<file path="src/rtl/axi4lite_cfg_bridge_pkg.sv">
// Shared response codes, read FSM encoding and index range helper for the
// AXI4-Lite to cfg register bus bridge.
package axi4lite_cfg_bridge_pkg;

  localparam logic [1:0] RESP_OKAY   = 2'b00;
  localparam logic [1:0] RESP_SLVERR = 2'b10;

  typedef enum logic [1:0] {
    RD_IDLE = 2'd0,
    RD_REQ  = 2'd1,
    RD_WAIT = 2'd2,
    RD_RESP = 2'd3
  } rd_state_e;

  function automatic logic idx_out_of_range(input int unsigned idx, input int unsigned nregs);
    return idx >= nregs;
  endfunction

endpackage

</file>
<file path="src/rtl/axi4lite_cfg_rd.sv">
// Read side of the cfg bridge: AR acceptance, one-cycle cfg read strobe,
// fixed-latency wait and a registered R response held until rready.
module axi4lite_cfg_rd
  import axi4lite_cfg_bridge_pkg::*;
#(
  parameter int CFG_DWIDTH = 32,
  parameter int CFG_AWIDTH = 5,
  parameter int CFG_NREGS  = 32,
  parameter int CFG_RD_LAT = 1
) (
  input  logic                  clk,
  input  logic                  rst_n,
  input  logic                  ar_valid_i,
  input  logic [CFG_AWIDTH-1:0] ar_idx_i,
  output logic                  ar_ready_o,
  output logic                  r_valid_o,
  input  logic                  r_ready_i,
  output logic [CFG_DWIDTH-1:0] r_data_o,
  output logic [1:0]            r_resp_o,
  output logic                  cfg_rd_en_o,
  output logic [CFG_AWIDTH-1:0] cfg_rd_addr_o,
  input  logic [CFG_DWIDTH-1:0] cfg_rd_data_i
);

  // WAIT spends CFG_RD_LAT-1 extra cycles so capture lands CFG_RD_LAT cycles after the strobe
  localparam logic [2:0] CNT_LOAD = 3'(CFG_RD_LAT - 1);

  rd_state_e             state_q;
  logic                  arready_q;
  logic                  rd_en_q;
  logic [CFG_AWIDTH-1:0] rd_addr_q;
  logic                  oor_q;
  logic [2:0]            cnt_q;
  logic                  rvalid_q;
  logic [CFG_DWIDTH-1:0] rdata_q;
  logic [1:0]            rresp_q;
  logic                  ar_oor;

  assign ar_oor = idx_out_of_range(32'(ar_idx_i), CFG_NREGS);

  always_ff @(posedge clk or negedge rst_n) begin
    if (!rst_n) begin
      state_q   <= RD_IDLE;
      arready_q <= 1'b0;
      rd_en_q   <= 1'b0;
      rd_addr_q <= '0;
      oor_q     <= 1'b0;
      cnt_q     <= '0;
      rvalid_q  <= 1'b0;
      rdata_q   <= '0;
      rresp_q   <= RESP_OKAY;
    end else begin
      case (state_q)
        RD_IDLE: begin
          arready_q <= 1'b1;
          if (ar_valid_i && arready_q) begin
            arready_q <= 1'b0;
            rd_addr_q <= ar_idx_i;
            oor_q     <= ar_oor;
            rd_en_q   <= ~ar_oor;
            state_q   <= RD_REQ;
          end
        end
        RD_REQ: begin
          rd_en_q <= 1'b0;
          cnt_q   <= CNT_LOAD;
          state_q <= RD_WAIT;
        end
        RD_WAIT: begin
          if (cnt_q == 3'd0) begin
            rdata_q  <= oor_q ? '0 : cfg_rd_data_i;
            rresp_q  <= oor_q ? RESP_SLVERR : RESP_OKAY;
            rvalid_q <= 1'b1;
            state_q  <= RD_RESP;
          end else begin
            cnt_q <= cnt_q - 3'd1;
          end
        end
        RD_RESP: begin
          if (r_ready_i) begin
            rvalid_q  <= 1'b0;
            arready_q <= 1'b1;
            state_q   <= RD_IDLE;
          end
        end
        default: state_q <= RD_IDLE;
      endcase
    end
  end

  assign ar_ready_o    = arready_q;
  assign r_valid_o     = rvalid_q;
  assign r_data_o      = rdata_q;
  assign r_resp_o      = rresp_q;
  assign cfg_rd_en_o   = rd_en_q;
  assign cfg_rd_addr_o = rd_addr_q;

endmodule

</file>
<file path="src/rtl/axi4lite_cfg_bridge.sv">
// AXI4-Lite slave translating single-beat accesses onto a simple cfg register
// bus. Write path is inline; the read path lives in axi4lite_cfg_rd.
module axi4lite_cfg_bridge
  import axi4lite_cfg_bridge_pkg::*;
#(
  parameter int CFG_DWIDTH = 32,
  parameter int CFG_AWIDTH = 5,
  parameter int CFG_NREGS  = 32,
  parameter int CFG_RD_LAT = 1,
  parameter int AXI_AWIDTH = CFG_AWIDTH + $clog2(CFG_DWIDTH / 8)
) (
  input  logic                    clk,
  input  logic                    rst_n,
  output logic [CFG_DWIDTH-1:0]   cfg_wr_data,
  output logic [CFG_DWIDTH/8-1:0] cfg_wr_strb,
  output logic [CFG_AWIDTH-1:0]   cfg_wr_addr,
  output logic                    cfg_wr_en,
  input  logic [CFG_DWIDTH-1:0]   cfg_rd_data,
  output logic [CFG_AWIDTH-1:0]   cfg_rd_addr,
  output logic                    cfg_rd_en,
  input  logic [AXI_AWIDTH-1:0]   axi_awaddr,
  input  logic [2:0]              axi_awprot,
  input  logic                    axi_awvalid,
  output logic                    axi_awready,
  input  logic [CFG_DWIDTH-1:0]   axi_wdata,
  input  logic [CFG_DWIDTH/8-1:0] axi_wstrb,
  input  logic                    axi_wvalid,
  output logic                    axi_wready,
  output logic [1:0]              axi_bresp,
  output logic                    axi_bvalid,
  input  logic                    axi_bready,
  input  logic [AXI_AWIDTH-1:0]   axi_araddr,
  input  logic [2:0]              axi_arprot,
  input  logic                    axi_arvalid,
  output logic                    axi_arready,
  output logic [CFG_DWIDTH-1:0]   axi_rdata,
  output logic [1:0]              axi_rresp,
  output logic                    axi_rvalid,
  input  logic                    axi_rready
);

  localparam int BYTE_W = $clog2(CFG_DWIDTH / 8);
  localparam int STRB_W = CFG_DWIDTH / 8;

  logic                  aw_held_q, aw_held_d;
  logic                  w_held_q, w_held_d;
  logic                  bvalid_q, bvalid_d;
  logic                  awready_q, awready_d;
  logic                  wready_q, wready_d;
  logic                  wr_en_q, wr_en_d;
  logic [1:0]            bresp_q, bresp_d;
  logic [CFG_AWIDTH-1:0] aw_idx_q, wr_addr_q, wr_addr_d;
  logic [CFG_DWIDTH-1:0] w_data_q, wr_data_q, wr_data_d;
  logic [STRB_W-1:0]     w_strb_q, wr_strb_q, wr_strb_d;

  logic                  aw_hs, w_hs, b_hs, fire, oor;
  logic [CFG_AWIDTH-1:0] aw_idx_cur;
  logic [CFG_DWIDTH-1:0] w_data_cur;
  logic [STRB_W-1:0]     w_strb_cur;
  logic                  unused_ok;

  assign unused_ok = ^{axi_awprot, axi_arprot, axi_awaddr[BYTE_W-1:0], axi_araddr[BYTE_W-1:0]};

  assign aw_hs = axi_awvalid & awready_q;
  assign w_hs  = axi_wvalid & wready_q;
  assign b_hs  = bvalid_q & axi_bready;

  // A beat arriving this cycle is used directly so the write fires one cycle after the later handshake
  assign aw_idx_cur = aw_held_q ? aw_idx_q : axi_awaddr[BYTE_W +: CFG_AWIDTH];
  assign w_data_cur = w_held_q ? w_data_q : axi_wdata;
  assign w_strb_cur = w_held_q ? w_strb_q : axi_wstrb;
  assign fire       = (aw_held_q | aw_hs) & (w_held_q | w_hs) & ~bvalid_q;
  assign oor        = idx_out_of_range(32'(aw_idx_cur), CFG_NREGS);

  always_comb begin
    aw_held_d = b_hs ? 1'b0 : (aw_held_q | aw_hs);
    w_held_d  = b_hs ? 1'b0 : (w_held_q | w_hs);
    bvalid_d  = fire ? 1'b1 : (b_hs ? 1'b0 : bvalid_q);
    awready_d = ~aw_held_d & ~bvalid_d;
    wready_d  = ~w_held_d & ~bvalid_d;
    wr_en_d   = fire & ~oor & (|w_strb_cur);
    bresp_d   = bresp_q;
    wr_addr_d = wr_addr_q;
    wr_data_d = wr_data_q;
    wr_strb_d = wr_strb_q;
    if (fire) begin
      bresp_d   = oor ? RESP_SLVERR : RESP_OKAY;
      wr_addr_d = aw_idx_cur;
      wr_data_d = w_data_cur;
      wr_strb_d = w_strb_cur;
    end
  end

  always_ff @(posedge clk or negedge rst_n) begin
    if (!rst_n) begin
      aw_held_q <= 1'b0;
      w_held_q  <= 1'b0;
      bvalid_q  <= 1'b0;
      awready_q <= 1'b0;
      wready_q  <= 1'b0;
      wr_en_q   <= 1'b0;
      bresp_q   <= RESP_OKAY;
      wr_addr_q <= '0;
      wr_data_q <= '0;
      wr_strb_q <= '0;
    end else begin
      aw_held_q <= aw_held_d;
      w_held_q  <= w_held_d;
      bvalid_q  <= bvalid_d;
      awready_q <= awready_d;
      wready_q  <= wready_d;
      wr_en_q   <= wr_en_d;
      bresp_q   <= bresp_d;
      wr_addr_q <= wr_addr_d;
      wr_data_q <= wr_data_d;
      wr_strb_q <= wr_strb_d;
    end
  end

  // Hold registers carry payload only; their validity lives in the *_held flags
  always_ff @(posedge clk) begin
    if (aw_hs) aw_idx_q <= axi_awaddr[BYTE_W +: CFG_AWIDTH];
    if (w_hs) begin
      w_data_q <= axi_wdata;
      w_strb_q <= axi_wstrb;
    end
  end

  assign axi_awready = awready_q;
  assign axi_wready  = wready_q;
  assign axi_bvalid  = bvalid_q;
  assign axi_bresp   = bresp_q;
  assign cfg_wr_en   = wr_en_q;
  assign cfg_wr_addr = wr_addr_q;
  assign cfg_wr_data = wr_data_q;
  assign cfg_wr_strb = wr_strb_q;

  axi4lite_cfg_rd #(
    .CFG_DWIDTH(CFG_DWIDTH),
    .CFG_AWIDTH(CFG_AWIDTH),
    .CFG_NREGS (CFG_NREGS),
    .CFG_RD_LAT(CFG_RD_LAT)
  ) u_rd (
    .clk          (clk),
    .rst_n        (rst_n),
    .ar_valid_i   (axi_arvalid),
    .ar_idx_i     (axi_araddr[BYTE_W +: CFG_AWIDTH]),
    .ar_ready_o   (axi_arready),
    .r_valid_o    (axi_rvalid),
    .r_ready_i    (axi_rready),
    .r_data_o     (axi_rdata),
    .r_resp_o     (axi_rresp),
    .cfg_rd_en_o  (cfg_rd_en),
    .cfg_rd_addr_o(cfg_rd_addr),
    .cfg_rd_data_i(cfg_rd_data)
  );

endmodule

</file>
<file path="config.mk">
export PLATFORM = asap7
export DESIGN_NAME = axi4lite_cfg_bridge
export DESIGN_NICKNAME = d
export VERILOG_FILES = /design/src/rtl/axi4lite_cfg_bridge_pkg.sv /design/src/rtl/axi4lite_cfg_rd.sv /design/src/rtl/axi4lite_cfg_bridge.sv
export SDC_FILE = /design/constraint.sdc
export NUM_CORES = 1
export LEC_CHECK = 0
export BUFFER_PORTS_ARGS = -buffer_cell BUFx4_ASAP7_75t_R
export CAP_MARGIN = 40
export CORE_MARGIN = 0.5
export CORE_UTILIZATION = 55
export CORNER = TC
export CTS_CLUSTER_SIZE = 40
export DETAILED_ROUTE_END_ITERATION = 6
export GPL_ROUTABILITY_DRIVEN = 1
export PLACE_DENSITY = 0.8
export SLEW_MARGIN = 0
export SYNTH_ARGS = -nofsm -noshare
export SYNTH_HDL_FRONTEND = slang
export SYNTH_SLANG_ARGS = --single-unit
</file>
<file path="constraint.sdc">
# times in ps, capacitances in fF
create_clock -name clk -period 440 [get_ports clk]
set_clock_uncertainty 15 [all_clocks]
set_input_delay 66 -clock clk [delete_from_list [all_inputs] [get_ports clk]]
set_output_delay 66 -clock clk [all_outputs]
set_load 0.5 [all_outputs]
</file>
Word-level counts from Yosys, hierarchy flattened

Index checks and enable logic that the tools add are counted.
W data, S select, Z words.

Bits in registers: 133
Logic and storage cells: 77

$add $sub $neg: 1
Eq/ne operators: 7
Mux-type cells: 21
Bitwise operators: 14
Reductions and logical operators: 15

Operator list:

| kind                  | number |
|---|---|
| $mux W32              | 1 |
| $reduce_and A2 Y1     | 5 |
| $mux W1               | 9 |
| $and A1 B1 Y1         | 8 |
| $pmux W2 S4           | 1 |
| $reduce_bool A2 Y1    | 4 |
| $mux W2               | 3 |
| $pmux W1 S2           | 3 |
| $pmux W3 S2           | 1 |
| $reduce_and A3 Y1     | 2 |
| $mux W5               | 1 |
| $eq A2 B2 Y1 const B  | 2 |
| $mux W4               | 1 |
| $ne A2 B1 Y1 const B  | 2 |
| $ne A2 B2 Y1 const B  | 2 |
| $not A1 Y1            | 4 |
| $reduce_or A4 Y1      | 1 |
| $logic_not A3 Y1      | 1 |
| $mux W3               | 1 |
| $sub A3 B1 Y3 const B | 1 |
| $eq A2 B1 Y1 const B  | 1 |
| $logic_not A2 Y1      | 1 |
| $or A1 B1 Y1          | 2 |
| $logic_and A1 B1 Y1   | 1 |

Longest topological paths before layout

Word-level depth: 7
Gate-level depth with buffers: 7
Gate-level depth less buffers: 4

Cells and area by module

Synthesis repeated with hierarchy kept, for this count alone.

Cells, all modules: 599
Area, all modules: 88.442 µm²

Modules (own cells, without submodules):

| module              | instances | cells an instance | area each (µm²) | seq. area each (µm²) |
|---|---|---|---|---|
| axi4lite_cfg_bridge | 1         | 396               | 58.189          | 29.772 |
| axi4lite_cfg_rd     | 1         | 203               | 30.254          | 17.059 |

Worst setup path after synthesis

Ideal clock, no wire load.

Path type: register to register
From: register w_held_q
To: register wr_addr_q[0] (netlist: cfg_wr_addr[0])
Setup time: 28.5 ps
Arrival time: 205.7 ps
Path slack: 190.8 ps
Stages on the path, launching flop included: 8
Buffers on the path: 3
Period minus slack after synthesis: 249.2 ps
Cells stage by stage: DFFASRHQNx1 > BUFx6f > INVx2 > AO21x1 > BUFx6f > BUFx3 > OA211x2 > AOI22x1

Word-level cells in the longest chain between the ends: 3

Ends and longest elaborated chain:

| item                        | RTL line                   | RTL |
|---|---|---|
| start, declared             | axi4lite_cfg_bridge.sv:46  | `logic w_held_q, w_held_d;` |
| start signal, assigned      | axi4lite_cfg_bridge.sv:108 | `w_held_q <= w_held_d;` |
| $or A1 B1 Y1                | axi4lite_cfg_bridge.sv:72  | `assign fire = (aw_held_q \| aw_hs) & (w_held_q \| w_hs) & ~bvalid_q;` |
| $and A1 B1 Y1 (2 in series) | axi4lite_cfg_bridge.sv:72  |  |
| end signal, assigned        | axi4lite_cfg_bridge.sv:114 | `wr_addr_q <= wr_addr_d;` |
| end, declared               | axi4lite_cfg_bridge.sv:52  | `logic [CFG_AWIDTH-1:0] aw_idx_q, wr_addr_q, wr_addr_d;` |

No other way between the ends.
A chain may end at the register's enable or synchronous reset.

Worst setup path after layout

From: register u_rd.state_q[1]
To: register u_rd.rdata_q[15] (netlist: u_rd.r_data_o[15])

Word-level cells in the longest chain between the ends: 2

Ends and longest elaborated chain:

| item                               | RTL line              | RTL |
|---|---|---|
| start, declared                    | axi4lite_cfg_rd.sv:28 | `rd_state_e state_q;` |
| start signal, assigned             | axi4lite_cfg_rd.sv:43 | `state_q <= RD_IDLE;` |
| start signal, assigned             | axi4lite_cfg_rd.sv:61 | `state_q <= RD_REQ;` |
| start signal, assigned             | axi4lite_cfg_rd.sv:67 | `state_q <= RD_WAIT;` |
| $eq A2 B2 Y1                       | axi4lite_cfg_rd.sv:53 | `case (state_q)` |
| $reduce_and A2 Y1 (no source line) | n/a                   |  |
| end signal, assigned               | axi4lite_cfg_rd.sv:71 | `rdata_q <= oor_q ? '0 : cfg_rd_data_i;` |
| end, declared                      | axi4lite_cfg_rd.sv:35 | `logic [CFG_DWIDTH-1:0] rdata_q;` |

No other way between the ends.

==> impl_metrics.yaml <==
clock_network:
  cts_inserted_buffers: 17
  cts_max_path_buffers: 2
  cts_htree_levels: 4
  cts_resized: 0
  numClockSinks: 133
  worstSkewPairLatency_ps: 86
  cts_tree: "done"
  clock_tree.root_cell: "BUFx4_ASAP7_75t_R"
  cts.hold.buffers_added: 46
  path_clk_slew_ps: 14
  total_setup_buffers_inserted_after_cts: 0
synth:
  netlist_area_pre_place_um2: 88.2
  share_of_the_yosys_chip_area_belonging_to_registers: 0.531
  post_synth_inst_count: 596
  synth_commonest_cells: "92 x DFFASRHQNx1_ASAP7_75t_R, 92 x INVx1_ASAP7_75t_R, 86 x AO21x1_ASAP7_75t_R"
  ys.flop_type: "DFFASRHQNx1_ASAP7_75t_R"
  asyncSetResetFlopFracSynth: 0.692
  postSynthRegisterBits: 133
  yosys_top_cell_area_share: 0.395
  synthesis.area_per_instance_um2: 0.148
  count_of_warnings_emitted_by_yosys: 1
  synth_cell_type_count: 30
  synth.largest_area_cell: "DFFASRHQNx1_ASAP7_75t_R"
  post_synth_main_area_contributors: "DFFASRHQNx1_ASAP7_75t_R 40%, DFFHQNx1_ASAP7_75t_R 14%, AO21x1_ASAP7_75t_R 8.5%"
layout:
  fin_cells: 992
  seqCellArea_um2: 46.8
  nNetsFinal: 982
  flow.area_growth_from_synthesis_pct: 33.5
  antenna_cells: 0
  final_core_utilization: 0.753
  multiInputGateArea_um2: 32.4
  fillerInstances: 785
  drive_gt1_frac: 0.380
pwr:
  share_clk_of_total_power: 0.183
  vdd.ir_drop.worst_v: 0.00472
  cell_internal_pwr_uw: 1410
  report.power.total_uw: 2090
  power.share.combinational: 0.450
  seqPwrFrac: 0.367
  powerDensity_mw_per_mm2: 17800
  power.static_leakage_uw: 0.0872
  power_switching_uw: 687
  swShare: 0.328
timing:
  final_max_slew_viol_count: 0
  totalNegativeSetupSlack_ps: 0
  grt_setup_unrepaired: "false"
  finalHoldViolCount: 0
  period_minus_slack_ps: 358
  final_cycle_share: 0.814
  fin_ws_ps: 81.8
  worst_slew_pin_slew_ps: 224
  achievable-frequency_mhz: 2790
  worst_slew_margin_rel: 0.300
  final_setup_violations: 0
grt:
  global_route.overflow_total: 0
  grt_util_m3: 0.227
  globalRouteTotalUtil: 0.116
  m4_usage: 0.0405
  grt_pass1_wl_mm: 2.73
  m2_usage: 0.259
  top_usage_layer: "M2"
  via_count_of_the_first_global_routing_pass: 5981
  pin_count_of_the_biggest_net_entering_global_routing: 93
die:
  start_util: 0.564
  die_area_um2: 187
  pin_count: 184
  width_of_the_die_um: 13.7
  placementRows: 46
  chipHeight_um: 13.7
  core_area_um2: 156
placement:
  io_buffer_count: 169
  gp_congestion: 0.570
  place_worst_setup_slack_ps: 88.2
  hpwl_mm: 1.17
  dp.cells: 913
routing:
  drt_pre_antenna_iters: 3
  drc_errors: 0
  detail-route-antenna-nets: 0
  route.final.wire_length_mm: 1.70
  drtIter0Drc: 147
  avgRoutedWirePerCell_um: 1.71
  vias_per_cell: 6.39
  overall_via_count_from_detail_route: 6341
worst_setup_path:
  path_class: "register to register"
  end_kind: "register"
  timing.critical_path.fanout_max: 33
  critPathRequiredTime_ps: 499
  cp-start-kind: "register"
  worst_ep_arrival_ps: 418
run:
  max-cap-violations: 0
hold_path:
  holdCritPathClass: "input pin to asynchronous set/reset pin"
run_status:
  outcome: "finished clean"
-- critical path, cell delays in order, from the launching register on --
cell and delay, ps:
DFFASRHQNx1_ASAP7_75t_R 95, INVx3_ASAP7_75t_R 32, AND5x2_ASAP7_75t_R 82, INVx2_ASAP7_75t_R 78
AO21x1_ASAP7_75t_R 39
-- sequential cells by signal, summed over array words and instances, names as in the netlist, 2 cells and up --
signal and cells:
u_rd.cnt_q 3, u_rd.cfg_rd_addr_o 5, cfg_wr_strb 4, u_rd.state_q 2
u_rd.r_data_o 32, w_strb_q 4, cfg_wr_data 32, cfg_wr_addr 5
aw_idx_q 5, w_data_q 32
-- path summary, 6_finish.rpt --
path                                     end  depth (start not counted)  slack (ps)            start
hold reg to reg              cfg_wr_data[30]                          1          41  cfg_wr_data[30]
max in group asynchronous    cfg_wr_data[28]                          1         343            rst_n
setup / recovery           u_rd.r_data_o[15]                          4          82  u_rd.state_q[1]
setup reg to reg           u_rd.r_data_o[15]                          4          82  u_rd.state_q[1]
hold / removal             u_rd.r_data_o[24]                          1           8            rst_n
min in group clk                 w_data_q[9]                          3          11     axi_wdata[9]
-- stage by stage --
step                hold WS [ps]  cell area, µm²
floorplan                   29.8            92.3
finish                      8.07             118
CTS                         1.72             118
global placement            42.0             108
global route                6.37             118
detailed placement          42.3             109
-- area by class of cell --
type / instances / area share
inverter: 96 / 0.0363
clock buffer: 28 / 0.0447
multi-input combinational: 320 / 0.275
sequential: 133 / 0.398
clock inverter: 4 / 0.00260
tie: 96 / 0.0357
tap: 92 / 0.0228
timing repair buffer: 223 / 0.185
-- layout by cell type (no fill, tap or decap), drive strengths merged --
cell,netlist,routed
AOI22,42,42
DFFHQN,41,41
AND4,4,4
TIELO,1,4
AND2,36,36
NAND2,44,44
BUF,45,251
AND3,2,2
AND5,2,2
TIEHI,1,92
OAI21,1,1
OA211,41,41
OR3,3,3
AO32,1,1
OR5,1,1
AOI211,1,1
AOI21,2,2
INV,96,100
OA21,4,4
NAND3,1,1
NOR2,49,49
AO21,86,86
DFFASRHQN,92,92
-- power groups by stage --
stage / Sequential, µW / Clock [µW] / Combinational, µW
final: 769 / 384 / 942
after floorplan: 748 / 0 / 730
after global routing: 779 / 399 / 989
after CTS: 770 / 388 / 944
after detailed placement: 778 / 0 / 935
after global placement: 774 / 0 / 915
-- logic make-up after synthesis --
group	count (synthesis)	share of synthesized area
AOI/OAI and AO/OA	178	0.221
other	2	0.000992
DFF	133	0.531
and+or+nand+nor	142	0.147
buffers and inverters	141	0.100
-- routing by layer --
metal | wire length (µm) | vias to the layer above | part of all wire
M1 | - | 2428 | -
M2 | 569 | 3354 | 0.33
M3 | 827 | 454 | 0.49
M4 | 223 | 105 | 0.13
M5 | 79 | 0 | 0.046
M6 | 0 | 0 | 0
M7 | 0 | - | 0
Note: power is estimated with default switching activity, not from simulation.
